===== config.mk =====
export PLATFORM = ihp-sg13g2
export DESIGN_NAME = fib_seq_ctrl_flat
export DESIGN_NICKNAME = d
export VERILOG_FILES = /design/src/rtl/fib_seq_ctrl_pkg.sv /design/src/rtl/fib_seq_ctrl_if.sv /design/src/rtl/fib_seq_ctrl.sv /design/src/flat_wrapper.sv
export SDC_FILE = /design/constraint.sdc
export NUM_CORES = 1
export LEC_CHECK = 0
export ABC_AREA = 0
export BUFFER_PORTS_ARGS = -buffer_cell sg13g2_buf_1
export CAP_MARGIN = 20
export CORE_AREA = 18 18 81 84
export DETAILED_ROUTE_END_ITERATION = 7
export DIE_AREA = 0 0 99 102
export GPL_TIMING_DRIVEN = 0
export PLACE_DENSITY = 0.67
export SLEW_MARGIN = 15
export SYNTH_ARGS = -nofsm -noshare
export SYNTH_HDL_FRONTEND = slang
export SYNTH_SLANG_ARGS = --single-unit

===== constraint.sdc =====
create_clock -name clock_in -period 0.9 [get_ports clock_in]
set_clock_uncertainty 0.05 [all_clocks]
set_input_delay 0.135 -clock clock_in [delete_from_list [all_inputs] [get_ports clock_in]]
set_output_delay 0.135 -clock clock_in [all_outputs]
set_load 0.01 [all_outputs]

===== src/rtl/fib_seq_ctrl_pkg.sv =====
// Shared definitions for the Fibonacci sequencing controller: state encoding,
// mux select codes and the step-exit helper.
package fib_pkg;

    localparam int DATA_WIDTH     = 4;
    localparam int STATE_WIDTH    = 3;
    localparam int STEP_CNT_WIDTH = 8;

    localparam logic MUX_SEL_ADD = 1'b0;
    localparam logic MUX_SEL_DEC = 1'b1;

    typedef enum logic [STATE_WIDTH-1:0] {
        ST_IDLE     = 3'd0,
        ST_STEP     = 3'd1,
        ST_LOAD     = 3'd2,
        ST_CHK      = 3'd3,
        ST_ON_WAIT  = 3'd4,
        ST_OFF_WAIT = 3'd5,
        ST_GAP_WAIT = 3'd6,
        ST_DONE     = 3'd7
    } state_t;

    // Iteration stops when the count is exhausted or the hang guard trips.
    function automatic logic step_exit(input logic                      zero,
                                       input logic [STEP_CNT_WIDTH-1:0] cnt,
                                       input logic [STEP_CNT_WIDTH-1:0] limit);
        return zero | (cnt == limit);
    endfunction

endpackage


===== src/rtl/fib_seq_ctrl_if.sv =====
// Control bundle between the sequencer, the Fibonacci datapath and the three
// interval timers; master is the sequencer side.
interface fib_seq_ctrl_if;

    logic start_in;
    logic zero_flag_in;
    logic t0_int_in;
    logic t1_int_in;
    logic t2_int_in;
    logic mux_sel_out;
    logic x1_set_out;
    logic x2_set_out;
    logic x3_set_out;
    logic x4_set_out;
    logic t0_start_out;
    logic t1_start_out;
    logic t2_start_out;
    logic led_out;
    logic busy_out;
    logic done_out;

    modport master (
        input  start_in, zero_flag_in, t0_int_in, t1_int_in, t2_int_in,
        output mux_sel_out, x1_set_out, x2_set_out, x3_set_out, x4_set_out,
        output t0_start_out, t1_start_out, t2_start_out,
        output led_out, busy_out, done_out
    );

    modport slave (
        output start_in, zero_flag_in, t0_int_in, t1_int_in, t2_int_in,
        input  mux_sel_out, x1_set_out, x2_set_out, x3_set_out, x4_set_out,
        input  t0_start_out, t1_start_out, t2_start_out,
        input  led_out, busy_out, done_out
    );

endinterface


===== src/rtl/fib_seq_ctrl.sv =====
// Sequencer for the 4-bit Fibonacci datapath: iterates the count held in x4,
// loads the result back into x4, then blinks the LED once per unit of it.
module fib_seq_ctrl
    import fib_pkg::*;
#(
    parameter int REPEAT     = 0,
    parameter int STEP_LIMIT = 255
) (
    input  logic           clock_in,
    input  logic           reset_in,
    fib_seq_ctrl_if.master bus
);

    localparam logic [STEP_CNT_WIDTH-1:0] LIMIT_C  = STEP_CNT_WIDTH'(STEP_LIMIT);
    localparam logic                      REPEAT_C = (REPEAT != 0);

    state_t                    state_r;
    logic [STEP_CNT_WIDTH-1:0] step_cnt_r;
    logic                      led_r;
    logic                      step_exit_s;
    logic                      seq_set_s;
    logic                      x4_set_s;
    logic                      mux_sel_s;
    logic                      t0_start_s;
    logic                      t1_start_s;
    logic                      t2_start_s;
    logic                      busy_s;
    logic                      done_s;

    assign step_exit_s = step_exit(bus.zero_flag_in, step_cnt_r, LIMIT_C);

    // State, step counter and LED register.
    always_ff @(posedge clock_in) begin
        if (reset_in) begin
            state_r    <= ST_IDLE;
            step_cnt_r <= 8'd0;
            led_r      <= 1'b0;
        end else begin
            case (state_r)
                ST_IDLE: begin
                    if (REPEAT_C || bus.start_in) state_r <= ST_STEP;
                end
                ST_STEP: begin
                    if (step_exit_s) state_r    <= ST_LOAD;
                    else             step_cnt_r <= step_cnt_r + 8'd1;
                end
                ST_LOAD: begin
                    step_cnt_r <= 8'd0;
                    state_r    <= ST_CHK;
                end
                ST_CHK: begin
                    if (bus.zero_flag_in) begin
                        state_r <= ST_GAP_WAIT;
                    end else begin
                        led_r   <= 1'b1;
                        state_r <= ST_ON_WAIT;
                    end
                end
                ST_ON_WAIT: begin
                    if (bus.t0_int_in) begin
                        led_r   <= 1'b0;
                        state_r <= ST_OFF_WAIT;
                    end
                end
                ST_OFF_WAIT: begin
                    if (bus.t1_int_in) state_r <= ST_CHK;
                end
                ST_GAP_WAIT: begin
                    if (bus.t2_int_in) state_r <= ST_DONE;
                end
                ST_DONE: begin
                    state_r <= ST_IDLE;
                end
                default: begin
                    state_r    <= ST_IDLE;
                    step_cnt_r <= 8'd0;
                    led_r      <= 1'b0;
                end
            endcase
        end
    end

    // Strobe and timer-start decode; everything idles low unless the state asks.
    always_comb begin
        seq_set_s  = 1'b0;
        x4_set_s   = 1'b0;
        mux_sel_s  = MUX_SEL_ADD;
        t0_start_s = 1'b0;
        t1_start_s = 1'b0;
        t2_start_s = 1'b0;
        busy_s     = (state_r != ST_IDLE);
        done_s     = 1'b0;
        case (state_r)
            ST_STEP: begin
                if (!step_exit_s) begin
                    seq_set_s = 1'b1;
                    x4_set_s  = 1'b1;
                    mux_sel_s = MUX_SEL_DEC;
                end else begin
                    seq_set_s = 1'b0;
                end
            end
            ST_LOAD: begin
                x4_set_s  = 1'b1;
                mux_sel_s = MUX_SEL_ADD;
            end
            ST_CHK: begin
                if (bus.zero_flag_in) t2_start_s = 1'b1;
                else                  t0_start_s = 1'b1;
            end
            ST_ON_WAIT: begin
                if (bus.t0_int_in) begin
                    t1_start_s = 1'b1;
                    x4_set_s   = 1'b1;
                    mux_sel_s  = MUX_SEL_DEC;
                end else begin
                    t1_start_s = 1'b0;
                end
            end
            ST_DONE: begin
                done_s = 1'b1;
            end
            default: begin
                done_s = 1'b0;
            end
        endcase
    end

    assign bus.x1_set_out   = seq_set_s;
    assign bus.x2_set_out   = seq_set_s;
    assign bus.x3_set_out   = seq_set_s;
    assign bus.x4_set_out   = x4_set_s;
    assign bus.mux_sel_out  = mux_sel_s;
    assign bus.t0_start_out = t0_start_s;
    assign bus.t1_start_out = t1_start_s;
    assign bus.t2_start_out = t2_start_s;
    assign bus.led_out      = led_r;
    assign bus.busy_out     = busy_s;
    assign bus.done_out     = done_s;

endmodule


===== src/flat_wrapper.sv =====
// flat-port wrapper written by rule: the top's interface ports become plain ports
module fib_seq_ctrl_flat import fib_pkg::*;
#(
    parameter int REPEAT     = 0,
    parameter int STEP_LIMIT = 255
)
  (clock_in, reset_in, bus_start_in, bus_zero_flag_in, bus_t0_int_in, bus_t1_int_in, bus_t2_int_in, bus_mux_sel_out, bus_x1_set_out, bus_x2_set_out, bus_x3_set_out, bus_x4_set_out, bus_t0_start_out, bus_t1_start_out, bus_t2_start_out, bus_led_out, bus_busy_out, bus_done_out);
  fib_seq_ctrl_if bus_i ();
  input  logic clock_in;
  input  logic reset_in;
  input wire logic [$bits(bus_i.start_in)-1:0] bus_start_in;
  input wire logic [$bits(bus_i.zero_flag_in)-1:0] bus_zero_flag_in;
  input wire logic [$bits(bus_i.t0_int_in)-1:0] bus_t0_int_in;
  input wire logic [$bits(bus_i.t1_int_in)-1:0] bus_t1_int_in;
  input wire logic [$bits(bus_i.t2_int_in)-1:0] bus_t2_int_in;
  output wire logic [$bits(bus_i.mux_sel_out)-1:0] bus_mux_sel_out;
  output wire logic [$bits(bus_i.x1_set_out)-1:0] bus_x1_set_out;
  output wire logic [$bits(bus_i.x2_set_out)-1:0] bus_x2_set_out;
  output wire logic [$bits(bus_i.x3_set_out)-1:0] bus_x3_set_out;
  output wire logic [$bits(bus_i.x4_set_out)-1:0] bus_x4_set_out;
  output wire logic [$bits(bus_i.t0_start_out)-1:0] bus_t0_start_out;
  output wire logic [$bits(bus_i.t1_start_out)-1:0] bus_t1_start_out;
  output wire logic [$bits(bus_i.t2_start_out)-1:0] bus_t2_start_out;
  output wire logic [$bits(bus_i.led_out)-1:0] bus_led_out;
  output wire logic [$bits(bus_i.busy_out)-1:0] bus_busy_out;
  output wire logic [$bits(bus_i.done_out)-1:0] bus_done_out;
  assign bus_i.start_in = bus_start_in;
  assign bus_i.zero_flag_in = bus_zero_flag_in;
  assign bus_i.t0_int_in = bus_t0_int_in;
  assign bus_i.t1_int_in = bus_t1_int_in;
  assign bus_i.t2_int_in = bus_t2_int_in;
  assign bus_mux_sel_out = bus_i.mux_sel_out;
  assign bus_x1_set_out = bus_i.x1_set_out;
  assign bus_x2_set_out = bus_i.x2_set_out;
  assign bus_x3_set_out = bus_i.x3_set_out;
  assign bus_x4_set_out = bus_i.x4_set_out;
  assign bus_t0_start_out = bus_i.t0_start_out;
  assign bus_t1_start_out = bus_i.t1_start_out;
  assign bus_t2_start_out = bus_i.t2_start_out;
  assign bus_led_out = bus_i.led_out;
  assign bus_busy_out = bus_i.busy_out;
  assign bus_done_out = bus_i.done_out;
  fib_seq_ctrl #(.REPEAT(REPEAT), .STEP_LIMIT(STEP_LIMIT)) u_core (.clock_in(clock_in), .reset_in(reset_in), .bus(bus_i));
endmodule

===== ihp-sg13g2_excerpts/config.mk =====
# Excerpt of ihp-sg13g2/config.mk
# The design's config.mk overrides what is set with ?=.
export DONT_USE_CELLS += \
sg13g2_lgcp_1 \
sg13g2_sighold \
sg13g2_slgcp_1 \
sg13g2_dfrbp_2
export IO_PLACER_V ?= Metal2
export IO_PLACER_H ?= Metal3
export CORE_MARGIN ?= 17.5
export PLACE_DENSITY ?= 0.65
export MIN_ROUTING_LAYER    ?= Metal2
export MAX_ROUTING_LAYER    ?= Metal5

===== ihp-sg13g2_excerpts/tech.lef =====
# Excerpt of ihp-sg13g2/lef/sg13g2_tech.lef
LAYER Metal1
  TYPE ROUTING ;
  DIRECTION HORIZONTAL ;
  PITCH 0.42 ;
  WIDTH 0.16 ;
END Metal1
LAYER Metal2
  TYPE ROUTING ;
  DIRECTION VERTICAL ;
  PITCH 0.48 ;
  WIDTH 0.20 ;
END Metal2
LAYER Metal3
  TYPE ROUTING ;
  DIRECTION HORIZONTAL ;
  PITCH 0.42 ;
  WIDTH 0.20 ;
END Metal3
LAYER Metal4
  TYPE ROUTING ;
  DIRECTION VERTICAL ;
  PITCH 0.48 ;
  WIDTH 0.20 ;
END Metal4
LAYER Metal5
  TYPE ROUTING ;
  DIRECTION HORIZONTAL ;
  PITCH 0.42 ;
  WIDTH 0.20 ;
END Metal5
# Excerpt of ihp-sg13g2/lef/sg13g2_stdcell.lef
SITE CoreSite
  CLASS CORE ;
  SIZE 0.48 BY 3.78 ;
END CoreSite

===== ihp-sg13g2_excerpts/setRC.tcl =====
# Excerpt of ihp-sg13g2/setRC.tcl
# Resistance in kohm and capacitance in pF, per um of wire. Final timing uses extracted values instead.
set_layer_rc -layer Metal2 -resistance 2.53519E-03 -capacitance 1.69121E-04
set_layer_rc -layer Metal3 -resistance 1.54329E-03 -capacitance 1.82832E-04
set_layer_rc -layer Metal4 -resistance 6.31424E-04 -capacitance 1.66454E-04
set_layer_rc -layer Metal5 -resistance 6.84051E-04 -capacitance 8.57431E-05
set_wire_rc -signal -resistance 2.07259E-03 -capacitance 1.73072E-04
set_wire_rc -clock -resistance 2.48603E-03 -capacitance 1.44812E-04

===== ihp-sg13g2_excerpts/cells.lib =====
/* Parts of the Liberty data used for synthesis and timing (excerpt, values as in the source).
   Cells: for some kinds of gate, the type with the most total area after synthesis (run 1). Some
   cells of the worst setup path after synthesis (run 1) are included. Some of that path's arcs have
   their delay table, in full. The other tables are samples, cut to their first index points. Other
   cells, attributes and tables are omitted. */
/* ihp-sg13g2/lib/sg13g2_stdcell_typ_1p20V_25C.lib */
library (sg13g2_stdcell_typ_1p20V_25C) {
  delay_model : table_lookup;
  capacitive_load_unit (1,pf);
  leakage_power_unit : "1pW";
  time_unit : "1ns";
  voltage_unit : "1V";
  nom_temperature : 25;
  nom_voltage : 1.2;
  operating_conditions (sg13g2_stdcell_typ_1p20V_25C) {
    process : 1;
    temperature : 25;
    voltage : 1.2;
  }
  power_lut_template (POWER_7x7ds1) {
    variable_1 : input_transition_time;
    variable_2 : total_output_net_capacitance;
  }
  lu_table_template (TIMING_DELAY_7x7ds1) {
    variable_1 : input_net_transition;
    variable_2 : total_output_net_capacitance;
  }
  power_lut_template (passive_POWER_7x1ds1) {
    variable_1 : input_transition_time;
  }
  cell (sg13g2_a21oi_1) {
    area : 9.072;
    cell_leakage_power : 114.477;
    pin (Y) {
      direction : "output";
      function : "!((A1*A2)+B1)";
      max_capacitance : 0.3;
      internal_power () {
        related_pin : "B1";
        rise_power (POWER_7x7ds1) {
          index_1 ("0.0186, 0.0966, 0.174");
          index_2 ("0.001, 0.0234, 0.039");
          values ( \
            "0.00220478, 0.00264468, 0.0026041", \
            "0.00214634, 0.00240001, 0.00244723", \
            "0.00229774, 0.00232475, 0.00238325" \
          );
        }
      }
    }
    pin (A1) {
      direction : "input";
      capacitance : 0.00301392;
    }
    pin (A2) {
      direction : "input";
      capacitance : 0.00304949;
    }
    pin (B1) {
      direction : "input";
      capacitance : 0.00287829;
    }
  }
  cell (sg13g2_dfrbpq_1) {
    area : 48.9888;
    cell_leakage_power : 510.516;
    pin (Q) {
      direction : "output";
      function : "IQ";
      max_capacitance : 0.3;
      timing () {
        related_pin : "CLK";
        timing_sense : non_unate;
        timing_type : rising_edge;
        cell_rise (TIMING_DELAY_7x7ds1) {
          index_1 ("0.0186, 0.0966, 0.174, 0.3294, 0.6408, 1.263, 2.5074");
          index_2 ("0.001, 0.0234, 0.039, 0.0648, 0.108, 0.18, 0.3");
          values ( \
            "0.156312, 0.221556, 0.264872, 0.336742, 0.456284, 0.655461, 0.98727", \
            "0.193883, 0.259702, 0.303134, 0.374646, 0.494267, 0.693571, 1.02603", \
            "0.219552, 0.28525, 0.328671, 0.400172, 0.519756, 0.718981, 1.05283", \
            "0.258003, 0.323679, 0.367198, 0.438686, 0.558207, 0.75734, 1.0894", \
            "0.313349, 0.378983, 0.422406, 0.494019, 0.613563, 0.812697, 1.14462", \
            "0.389671, 0.455303, 0.498808, 0.570266, 0.689911, 0.889149, 1.22102", \
            "0.492522, 0.55849, 0.601935, 0.673454, 0.793027, 0.992345, 1.32417" \
          );
        }
      }
    }
    pin (CLK) {
      direction : "input";
      capacitance : 0.00276968;
      internal_power () {
        rise_power (passive_POWER_7x1ds1) {
          index_1 ("0.0186, 0.0966, 0.174");
          values ( \
            "0.0110468, 0.0106605, 0.0106869" \
          );
        }
      }
    }
    pin (D) {
      direction : "input";
      capacitance : 0.00141962;
    }
    pin (RESET_B) {
      direction : "input";
      capacitance : 0.00508666;
    }
    ff (IQ,IQN) {
      clear : "RESET_B'";
      clocked_on : "CLK";
      next_state : "D";
    }
  }
  cell (sg13g2_nor3_1) {
    area : 9.072;
    cell_leakage_power : 95.0841;
    pin (Y) {
      direction : "output";
      function : "!(A+B+C)";
      max_capacitance : 0.3;
      timing () {
        related_pin : "C";
        timing_sense : negative_unate;
        timing_type : combinational;
        cell_fall (TIMING_DELAY_7x7ds1) {
          index_1 ("0.0186, 0.0966, 0.174, 0.3294, 0.6408, 1.263, 2.5074");
          index_2 ("0.001, 0.0234, 0.039, 0.0648, 0.108, 0.18, 0.3");
          values ( \
            "0.0238641, 0.073307, 0.106512, 0.161756, 0.253213, 0.406276, 0.661392", \
            "0.0474234, 0.119443, 0.155677, 0.211543, 0.303687, 0.456569, 0.71159", \
            "0.0598103, 0.153787, 0.196343, 0.257812, 0.352501, 0.50582, 0.760773", \
            "0.0751983, 0.2049, 0.259877, 0.334762, 0.441658, 0.601925, 0.857949", \
            "0.0941247, 0.279164, 0.354322, 0.453758, 0.587643, 0.774778, 1.05012", \
            "0.113784, 0.379457, 0.488376, 0.625412, 0.808695, 1.04882, 1.38001", \
            "0.127289, 0.50184, 0.662337, 0.86494, 1.12072, 1.45502, 1.88945" \
          );
        }
      }
    }
    pin (A) {
      direction : "input";
      capacitance : 0.00301098;
    }
    pin (B) {
      direction : "input";
      capacitance : 0.00302226;
    }
    pin (C) {
      direction : "input";
      capacitance : 0.00289876;
    }
  }
}

Use of the excerpt's cells after synthesis (run 1)
instances and area
  cell                           count  total area (um^2)
  dfrbpq_1                       12     587.9
  a21oi_1                        13     117.9
  nor3_1                         7      63.5
  types not in the excerpt (25)  69     680.4
  total                          101    1,449.7

Slew, load and delay along the worst setup path after synthesis (run 1)
OpenSTA, ideal clock, no wires.

start of the path
  path kind = flip-flop to flip-flop
  launch clock arrival = 0.0000 ns

arc by arc
  cell      pins      transitions   slew at the input (ns)  fanout  output load (pF)  cell delay (ns)  output arrival (ns)
  dfrbpq_1  CLK to Q  rise to rise  0.0000                  5       0.0137            0.1844           0.1844
  and4_1    B to X    rise to rise  0.0660                  4       0.0107            0.1817           0.3661
  and4_2    D to X    rise to rise  0.0687                  5       0.0154            0.2175           0.5836
  and4_1    D to X    rise to rise  0.0664                  1       0.0030            0.1641           0.7477
  nor3_1    C to Y    rise to fall  0.0394                  1       0.0014            0.0312           0.7789

end of the path
  arrival time = 0.7789 ns
  required time = 0.7278 ns
  path slack = -0.0511 ns

==> impl_metrics.env, run 1 <==
export IMPL_outcome="finished with violations"
export IMPL_violations="setup timing"
export IMPL_worstPathBufferInverterCount=3
export IMPL_syn_area_per_cell_um2=14.35
export IMPL_metal2_length_um=2254
export IMPL_p_clk_share_pct=14.6
export IMPL_num_rows=17
export IMPL_finalSetupViolations=22
export IMPL_power_density_nw_per_um2=549.7
export IMPL_gr_total_overflow=0
export IMPL_final_area_um2=2382
export IMPL_worstMarginPinSlew_ns=0.1900
export IMPL_crit_required_ns=0.71
export IMPL_wl_per_cell_um=21.28
export IMPL_via_per_inst=5.407
export IMPL_min_period_over_period_pct=129.9
export IMPL_crit_family="simple AND/OR/NAND/NOR gates"
export IMPL_synth_distinct_cells=28
export IMPL_ys_flop_type="dfrbpq_1"
export IMPL_end_kind="primary output"
export IMPL_cts_buffer_depth=2
export IMPL_power_frac_comb_pct=27.9
export IMPL_synth_mux_area_share_pct=2.503
export IMPL_p_seq_share_pct=57.4
export IMPL_swShare_pct=21.91
export IMPL_core_area_um2=4010
export IMPL_cts_sinks=12
export IMPL_drv_fanout=0
export IMPL_rsz0062_at_grt="yes"
export IMPL_synth_seq_cells=12
export IMPL_synthCells=101
export IMPL_die_w_um=99
export IMPL_dp_cells=132
export IMPL_highest_layer="Metal5"
export IMPL_finalHoldViolCount=0
export IMPL_slowest_stage="dfrbpq_2"
export IMPL_cts_root_buffer="buf_2"
export IMPL_fill_cells=223
export IMPL_synth_xor_area_share_pct=0
export IMPL_initial_core_util_pct=36.15
export IMPL_hold_slack_ns=0.1668
export IMPL_maxSlewHeadroom_pct=92.42
export IMPL_wl_metal4_um=142
export IMPL_synth_comb_area_leader="simple AND/OR/NAND/NOR gates"
export IMPL_hpwl_um=2035
export IMPL_fin_ws_ns=-0.2688
export IMPL_hp_class="in2reg"
export IMPL_insertion_delay_ns=0.17
export IMPL_slew_violations=0
export IMPL_setup_tns_ns=-3.396
export IMPL_synth_simple_area_share_pct=35.17
export IMPL_via_count=957
export IMPL_dieArea_um2=10100
export IMPL_worst_path_largest_cell_delay_ns=0.22
export IMPL_crit_fanout=4
export IMPL_diodes=0
export IMPL_cp_arrival_ns=0.98
export IMPL_peakVddDrop_v=0.007271
export IMPL_final_common_cell="buf_1"
export IMPL_yosysSeqAreaShare_pct=40.55
export IMPL_drt_iter0_drc=96
export IMPL_yosys_area_top_type="dfrbpq_1"
export IMPL_die_h_um=102
export IMPL_power_leakage_nw=118.6
export IMPL_stdcell_count=177
export IMPL_mostFrequentLayoutCells="buf_1, buf_2, tiehi"
export IMPL_drt_pass1_iterations=4
export IMPL_ys_warn_count=1
export IMPL_path_cells="and4_1, and2_2, nand2b_2, inv_4, buf_8, buf_8"
export IMPL_synth_compound_area_share_pct=15.64
export IMPL_nWellTaps=0
export IMPL_num_nets_final=185
export IMPL_path_common_cell="buf_8"
export IMPL_drive_gt1_share_pct=37.29
export IMPL_io_pins=18
export IMPL_ys_top_cells_by_area="dfrbpq_1, a21oi_1, nor3_1, and4_1, nor2_1"
export IMPL_cts_made_buffers=3
export IMPL_area_growth_pct=64.33
export IMPL_grt_max_degree=9
export IMPL_ant_nets=0
export IMPL_route_metal3_wl_um=1369
export IMPL_critPathKind="reg2out"
export IMPL_cts_tree="done"
export IMPL_power_switching_mw=0.2870
export IMPL_grt_pass1_wl_um=5356
export IMPL_wl_um=3767
export IMPL_grt_pass1_vias=914
export IMPL_io_buffers=17
export IMPL_placed_area_um2=1689
export IMPL_max_clock_freq_mhz=855.6
export IMPL_place_ws_ns=-0.2461
export IMPL_synthesis_area_um2=1450
export IMPL_cp_start_kind="flop"
export IMPL_cts_htree_levels=1
export IMPL_path_clk_slew_ns=0.07
export IMPL_intPower_mw=1.023
export IMPL_track_usage_pct=4.746
export IMPL_maxCapViolCount=0
export IMPL_drc=0
export IMPL_fin_crit_ns=1.169
export IMPL_grt_antenna_before_repair=0
export IMPL_gp_congestion=0.5112
export IMPL_synth_top_area_share_pct=40.55
[stage by stage]
stage,power (mW),utilization [%]
floorplan,0.8794,-
global placement,0.9287,41.58
detailed placement,0.9361,42.13
CTS,1.199,51.58
global route,1.368,59.41
finish,1.310,59.41
[registers in the layout (all words and copies together), names as in the netlist]
register / count
u_core.step_cnt_r: 8
u_core.state_r: 3
u_core.bus.led_out: 1
[per-layer routing]
| layer | global-route usage (%) | vias to the layer above |
|---|---|---|
| Metal2 | 12.83 | 431 |
| Metal5 | 0 | - |
| Metal4 | 0 | 2 |
| Metal3 | 6.763 | 24 |
| Metal1 | - | 500 |
[Yosys cell counts (all sizes together) (2+ instances only)]
library cell / count
a21oi: 13
dfrbpq: 12
nor2: 8
nor3: 8
buf: 6
nand2: 6
nand2b: 6
and2: 5
and4: 5
inv: 5
nor2b: 5
o21ai: 5
nand3: 4
a21o: 3
and3: 2
mux2: 2
nand3b: 2
[power groups by stage]
stage	clock, mW	sequential, mW	combinational, mW
final	0.192	0.752	0.366
after global routing	0.227	0.749	0.392
after CTS	0.202	0.750	0.248
after detailed placement	0	0.763	0.173
after global placement	0	0.763	0.165
after floorplan	0	0.760	0.119
[repair_timing]
item | in CTS | in global routing
setup buffers | 23 | 39
endpoints found under the setup margin | 22 | 22
hold buffers | 0 | 0
pin swaps | 9 | 21
gates resized for setup | 37 | 36
[worst paths after layout]
path	slack, ns	startpoint	depth (start not counted)	end
setup / recovery	-0.27	u_core.step_cnt_r[1]	6	bus_x2_set_out
hold reg to reg	0.27	u_core.bus.led_out	2	u_core.bus.led_out
hold / removal	0.17	reset_in	2	u_core.state_r[2]
setup reg to reg	-0.18	u_core.state_r[1]	8	u_core.step_cnt_r[0]
[logic make-up after synthesis]
group,Yosys count
AOI/OAI and AO/OA,23
buffers and inverters,11
DFF,12
muxes,2
other,1
and+or+nand+nor,52
[cell type report]
cell class	instances	area [um2]	share of cell area (%)
clock buffer	4	34.47	1.447
multi-input combinational	77	870.9	36.56
sequential	12	607.8	25.51
timing repair buffer	62	645.9	27.11
tie	12	87.09	3.656
buffer	5	103.4	4.341
inverter	5	32.66	1.371
(Power assumes the default switching activity.)
==> run 2, diff against run 1 <==
--- a/config.mk
+++ b/config.mk
@@ -5,14 +5,14 @@
 export SDC_FILE = /design/constraint.sdc
 export NUM_CORES = 1
 export LEC_CHECK = 0
-export ABC_AREA = 0
+export ABC_AREA = 1
 export BUFFER_PORTS_ARGS = -buffer_cell sg13g2_buf_1
 export CAP_MARGIN = 20
 export CORE_AREA = 18 18 81 84
 export DETAILED_ROUTE_END_ITERATION = 7
 export DIE_AREA = 0 0 99 102
 export GPL_TIMING_DRIVEN = 0
-export PLACE_DENSITY = 0.67
+export PLACE_DENSITY = 0.65
 export SLEW_MARGIN = 15
 export SYNTH_ARGS = -nofsm -noshare
 export SYNTH_HDL_FRONTEND = slang
==> impl_metrics.env, run 2 <==
export IMPL_outcome="finished with violations"
export IMPL_violations="setup timing"
export IMPL_cts_made_buffers=3
export IMPL_cts_buffer_depth=2
export IMPL_initial_core_util_pct=34.25
export IMPL_yosys_area_top_type="dfrbpq_1"
export IMPL_end_kind="primary output"
export IMPL_largest_reg_flops=8
export IMPL_regToRegStartpoint="u_core.step_cnt_r[1]"
export IMPL_cts_tree="done"
export IMPL_num_rows=17
export IMPL_cp_arrival_ns=1.22
export IMPL_hpwl_um=1929
export IMPL_rsz0062_at_grt="yes"
export IMPL_fin_crit_ns=1.406
export IMPL_grt_antenna_before_repair=0
export IMPL_reg2reg_depth=10
export IMPL_hold_buffers=0
export IMPL_hp_class="in2reg"
export IMPL_setup_tns_ns=-7.374
export IMPL_wl_um=3010
export IMPL_fin_ws_ns=-0.5061
export IMPL_ys_warn_count=1
export IMPL_synth_mux_area_share_pct=0
export IMPL_max_clock_freq_mhz=711.2
export IMPL_cts_root_buffer="buf_2"
export IMPL_utilization_pct=54.03
export IMPL_io_buffers=17
export IMPL_synth_top_area_share_pct=42.80
export IMPL_syn_area_per_cell_um2=12.96
export IMPL_path_clk_slew_ns=0.07
export IMPL_via_count=850
export IMPL_diodes=0
export IMPL_min_period_over_period_pct=156.2
export IMPL_critPathKind="reg2out"
export IMPL_synthesis_area_um2=1374
export IMPL_grt_pass1_vias=829
export IMPL_synthCells=106
export IMPL_gp_congestion=0.4885
export IMPL_slew_violations=0
export IMPL_drive_gt1_share_pct=31.18
export IMPL_hold_slack_ns=0.1354
export IMPL_grt_max_degree=9
export IMPL_yosysSeqAreaShare_pct=42.80
export IMPL_final_common_cell="buf_1"
export IMPL_cts_htree_levels=1
export IMPL_grt_use_metal4_pct=0
export IMPL_crit_fanout=3
export IMPL_crit_end="bus_x4_set_out"
export IMPL_die_h_um=102
export IMPL_die_w_um=99
export IMPL_ys_flop_type="dfrbpq_1"
export IMPL_via_per_inst=5.000
export IMPL_synth_simple_area_share_pct=31.70
export IMPL_power_leakage_nw=129.7
export IMPL_worstMarginPinSlew_ns=0.2561
export IMPL_ys_top_cells_by_area="dfrbpq_1, a21oi_1, nor2_1, inv_1, nand2_1"
export IMPL_gr_total_overflow=0
export IMPL_power_density_nw_per_um2=715.8
export IMPL_drt_pass1_iterations=4
export IMPL_final_area_um2=2166
export IMPL_synth_xor_area_share_pct=1.057
export IMPL_reg2reg_slack_ns=-0.37
export IMPL_dieArea_um2=10100
export IMPL_ant_nets=0
export IMPL_worstSetupStartpoint="u_core.step_cnt_r[1]"
export IMPL_finalSetupViolations=22
export IMPL_synth_comb_area_leader="simple AND/OR/NAND/NOR gates"
export IMPL_finalHoldViolCount=0
export IMPL_nWellTaps=0
export IMPL_placed_area_um2=1658
export IMPL_synth_distinct_cells=18
export IMPL_largest_register="u_core.step_cnt_r"
export IMPL_timing_rr_end="u_core.step_cnt_r[5]"
export IMPL_mostFrequentLayoutCells="buf_1, inv_1, buf_2"
export IMPL_synth_compound_area_share_pct=11.89
export IMPL_metal3_usage_pct=5.723
export IMPL_wl_per_cell_um=17.71
export IMPL_grt_pass1_wl_um=4809
export IMPL_use_metal2_pct=12.22
export IMPL_synth_seq_cells=12
export IMPL_drt_iter0_drc=37
export IMPL_cp_start_kind="flop"
export IMPL_synthTopCellsByCount="inv_1, nor2_1, a21oi_1"
export IMPL_drv_fanout=0
export IMPL_busiest_layer="Metal2"
export IMPL_track_usage_pct=4.318
export IMPL_cts_sinks=12
export IMPL_maxSlewHeadroom_pct=89.79
export IMPL_drc=0
export IMPL_crit_required_ns=0.71
export IMPL_io_pins=18
export IMPL_num_nets_final=179
export IMPL_area_growth_pct=57.73
export IMPL_synth_most_common_cell="inv_1"
export IMPL_place_ws_ns=-0.7080
export IMPL_maxCapViolCount=0
export IMPL_core_area_um2=4010
export IMPL_peakVddDrop_v=0.01020
export IMPL_insertion_delay_ns=0.17
-- run 2: worst max-delay path, cell delays in order, from the launching register on --
cell and delay (ns):
dfrbpq_2 0.20, nand3_1 0.13, nor3_2 0.12, nand4_1 0.11, buf_2 0.12, nand2_2 0.05
buf_2 0.09, nand2b_1 0.07, nand2b_1 0.09, buf_2 0.09
-- run 2: per-layer routing --
layer	wire [um]	vias up	part of all wire [%]
Metal5	0	-	0
Metal4	149	0	5.0
Metal3	1149	38	38
Metal2	1710	345	57
Metal1	-	467	-
-- run 2: cell type report --
type	count	area, um2
Fill cell	234	1843
Buffer	3	54.43
Inverter	19	119.8
Clock buffer	3	27.22
Tie cell	12	87.09
Sequential cell	12	596.9
Timing Repair Buffer	51	571.5
Multi-Input combinational cell	70	709.4
-- run 2: cells by family after synthesis --
family / count (synthesis)
xor+xnor: 1
compound gates: 18
flops: 12
buf+inv: 23
simple gates: 51
other cells: 1
-- run 2: report_power, final --
group / switching [mW] / internal, mW
registers: 0.0187 / 0.770
logic: 0.267 / 0.320
clock network: 0.108 / 0.0669
-- run 2: worst min-delay path by stage --
stage	start	to	slack, ns	cells after the start
global route	reset_in	u_core.state_r[2]	0.13	2
global placement	u_core.bus.led_out	u_core.bus.led_out	0.24	2
floorplan	reset_in	u_core.step_cnt_r[1]	0.14	1
finish	reset_in	u_core.state_r[2]	0.14	2
CTS	reset_in	u_core.state_r[2]	0.12	2
detailed placement	u_core.step_cnt_r[6]	u_core.step_cnt_r[6]	0.25	2
-- run 2: metrics by stage --
step                instances  power, mW
floorplan                 117      1.041
global placement          134      1.123
detailed placement        136      1.132
CTS                       164      1.523
global route              170      1.629
finish                    170      1.551
-- run 2: what timing repair did --
item / 4_1_cts / 5_1_grt
setup endpoints to repair: 22 / 22
hold endpoints to repair: 0 / 0
gates cloned: 0 / 0
gates resized for setup: 44 / 5
pin swaps: 11 / 9
setup buffers: 26 / 8
==> run 3, diff against run 2 <==
--- a/config.mk
+++ b/config.mk
@@ -8,11 +8,13 @@
 export ABC_AREA = 1
 export BUFFER_PORTS_ARGS = -buffer_cell sg13g2_buf_1
 export CAP_MARGIN = 20
+export CELL_PAD_IN_SITES_DETAIL_PLACEMENT = 1
+export CELL_PAD_IN_SITES_GLOBAL_PLACEMENT = 1
 export CORE_AREA = 18 18 81 84
 export DETAILED_ROUTE_END_ITERATION = 7
 export DIE_AREA = 0 0 99 102
 export GPL_TIMING_DRIVEN = 0
-export PLACE_DENSITY = 0.65
+export PLACE_DENSITY = 0.8
 export SLEW_MARGIN = 15
 export SYNTH_ARGS = -nofsm -noshare
 export SYNTH_HDL_FRONTEND = slang
==> impl_metrics.env, run 3 (same netlist as run 2, synthesis figures left out) <==
export IMPL_outcome="finished with violations"
export IMPL_violations="setup timing"
export IMPL_stdcell_count=169
export IMPL_utilization_pct=54.07
export IMPL_hpwl_um=2290
export IMPL_min_period_over_period_pct=158.3
export IMPL_cts_made_buffers=3
export IMPL_drive_gt1_share_pct=30.18
export IMPL_p_seq_share_pct=49.6
export IMPL_grt_pass1_vias=919
export IMPL_num_rows=17
export IMPL_grt_antenna_before_repair=0
export IMPL_die_w_um=99
export IMPL_worst_path_largest_cell_delay_ns=0.21
export IMPL_swShare_pct=27.29
export IMPL_reg2reg_depth=11
export IMPL_nWellTaps=0
export IMPL_wl_um=3879
export IMPL_power_frac_comb_pct=37.4
export IMPL_area_growth_pct=57.86
export IMPL_via_per_inst=5.450
export IMPL_path_cells="nand3_1, nor3_2, nand4_1, nand2_2, buf_2, nand2b_1, nand2b_1, buf_2"
export IMPL_cp_depth=8
export IMPL_slew_violations=0
export IMPL_dp_cells=136
export IMPL_grt_pass1_wl_um=5644
export IMPL_ant_nets=0
export IMPL_drv_fanout=0
export IMPL_maxCapViolCount=0
export IMPL_finalSetupViolations=22
export IMPL_placed_area_um2=1658
export IMPL_diodes=0
export IMPL_hp_class="in2reg"
export IMPL_cts_tree="done"
export IMPL_mostFrequentLayoutCells="buf_1, buf_2, inv_1"
export IMPL_critPathKind="reg2out"
export IMPL_end_kind="primary output"
export IMPL_peakVddDrop_v=0.003400
export IMPL_cts_sinks=12
export IMPL_slowest_stage="dfrbpq_2"
export IMPL_max_clock_freq_mhz=701.9
export IMPL_core_area_um2=4010
export IMPL_worstPathBufferInverterCount=2
export IMPL_power_density_nw_per_um2=736.5
export IMPL_total_power_mw=1.597
export IMPL_multi_input_area_um2=685.8
export IMPL_worstMarginPinSlew_ns=0.2317
export IMPL_track_usage_pct=5.163
export IMPL_gp_congestion=0.4355
export IMPL_num_nets_final=177
export IMPL_fin_ws_ns=-0.5247
export IMPL_fill_cells=298
export IMPL_finalHoldViolCount=0
export IMPL_cp_start_kind="flop"
export IMPL_rsz0062_at_grt="yes"
export IMPL_cts_root_buffer="buf_2"
export IMPL_hold_slack_ns=0.1201
export IMPL_grt_max_degree=9
export IMPL_largest_register="u_core.step_cnt_r"
export IMPL_cp_arrival_ns=1.24
export IMPL_initial_core_util_pct=34.25
export IMPL_final_common_cell="buf_1"
export IMPL_insertion_delay_ns=0.18
export IMPL_gr_total_overflow=0
export IMPL_fin_crit_ns=1.425
export IMPL_drc=0
export IMPL_final_area_um2=2168
export IMPL_io_buffers=17
export IMPL_maxSlewHeadroom_pct=90.76
export IMPL_crit_family="simple AND/OR/NAND/NOR gates"
export IMPL_crit_required_ns=0.71
export IMPL_path_clk_slew_ns=0.08
export IMPL_die_h_um=102
export IMPL_crit_fanout=2
export IMPL_drt_iter0_drc=65
export IMPL_final_seq_area_um2=596.9
export IMPL_power_leakage_nw=110.8
export IMPL_wl_per_cell_um=22.95
export IMPL_cts_buffer_depth=2
export IMPL_drt_pass1_iterations=4
export IMPL_p_clk_share_pct=13.0
export IMPL_via_count=921
export IMPL_intPower_mw=1.161
export IMPL_dieArea_um2=10100
export IMPL_cts_htree_levels=1
export IMPL_largest_reg_flops=8
export IMPL_power_switching_mw=0.4358
export IMPL_io_pins=18
export IMPL_whs_path_depth=2
==> run 3: cell count changes in the layout (fill, tap and decap cells not counted), sizes merged <==
| cell | change |
|---|---|
| buf | -1 |
==> run 3: area by class of cell <==
cell class	instances	area share, %
clock buffers	4	1.590
flip-flops and latches	12	27.53
repair buffers	48	25.61
tie cells	12	4.017
multi-input cells	70	31.63
inverters	19	6.025
plain buffers	4	3.598
==> run 3: worst paths after layout <==
kind         slack, ns                  from                  to
max reg2reg      -0.47  u_core.step_cnt_r[0]   u_core.state_r[0]
max              -0.52  u_core.step_cnt_r[0]      bus_x4_set_out
min reg2reg       0.27    u_core.bus.led_out  u_core.bus.led_out
min               0.12              reset_in   u_core.state_r[1]
==> run 3: worst register-to-register path: stages (launching register included) <==
cell and delay (ns):
dfrbpq_2 0.21, nand3_1 0.13, nor3_2 0.11, nand4_1 0.18, nand2_2 0.08, buf_8 0.09, buf_16 0.07, buf_16 0.06
buf_16 0.06, buf_1 0.08, a21oi_2 0.07, nor2_2 0.06
==> run 3: per-stage QoR <==
step           TNS (ns)  worst slack (ns)
3_3_place_gp     -5.587           -0.4047
5_1_grt          -9.792           -0.6617
4_1_cts          -7.070           -0.5368
2_1_floorplan    -2.599           -0.2115
3_5_place_dp     -9.131           -0.6992
6_report         -7.479           -0.5247
==> run 3: repair_timing <==
| item | CTS | global route |
|---|---|---|
| resized for setup | 37 | 10 |
| setup endpoints to repair | 22 | 22 |
| setup buffers | 26 | 10 |
| hold buffers | 0 | 0 |
| pin swaps | 12 | 8 |
==> run 3: routing by layer <==
metal   global-route usage (%)  up-vias  wire length (um)
Metal4                  0.7522        0               239
Metal1                       -      464                 -
Metal2                   14.34      423              2343
Metal5                       0        -                 0
Metal3                   6.466       34              1296
==> run 3: power by group through the flow <==
stage | logic [mW] | clock network (mW) | registers [mW]
6_report | 0.597 | 0.208 | 0.792
5_1_grt | 0.650 | 0.235 | 0.793
4_1_cts | 0.492 | 0.208 | 0.791
3_5_place_dp | 0.336 | 0 | 0.807
3_3_place_gp | 0.323 | 0 | 0.804
2_1_floorplan | 0.241 | 0 | 0.800
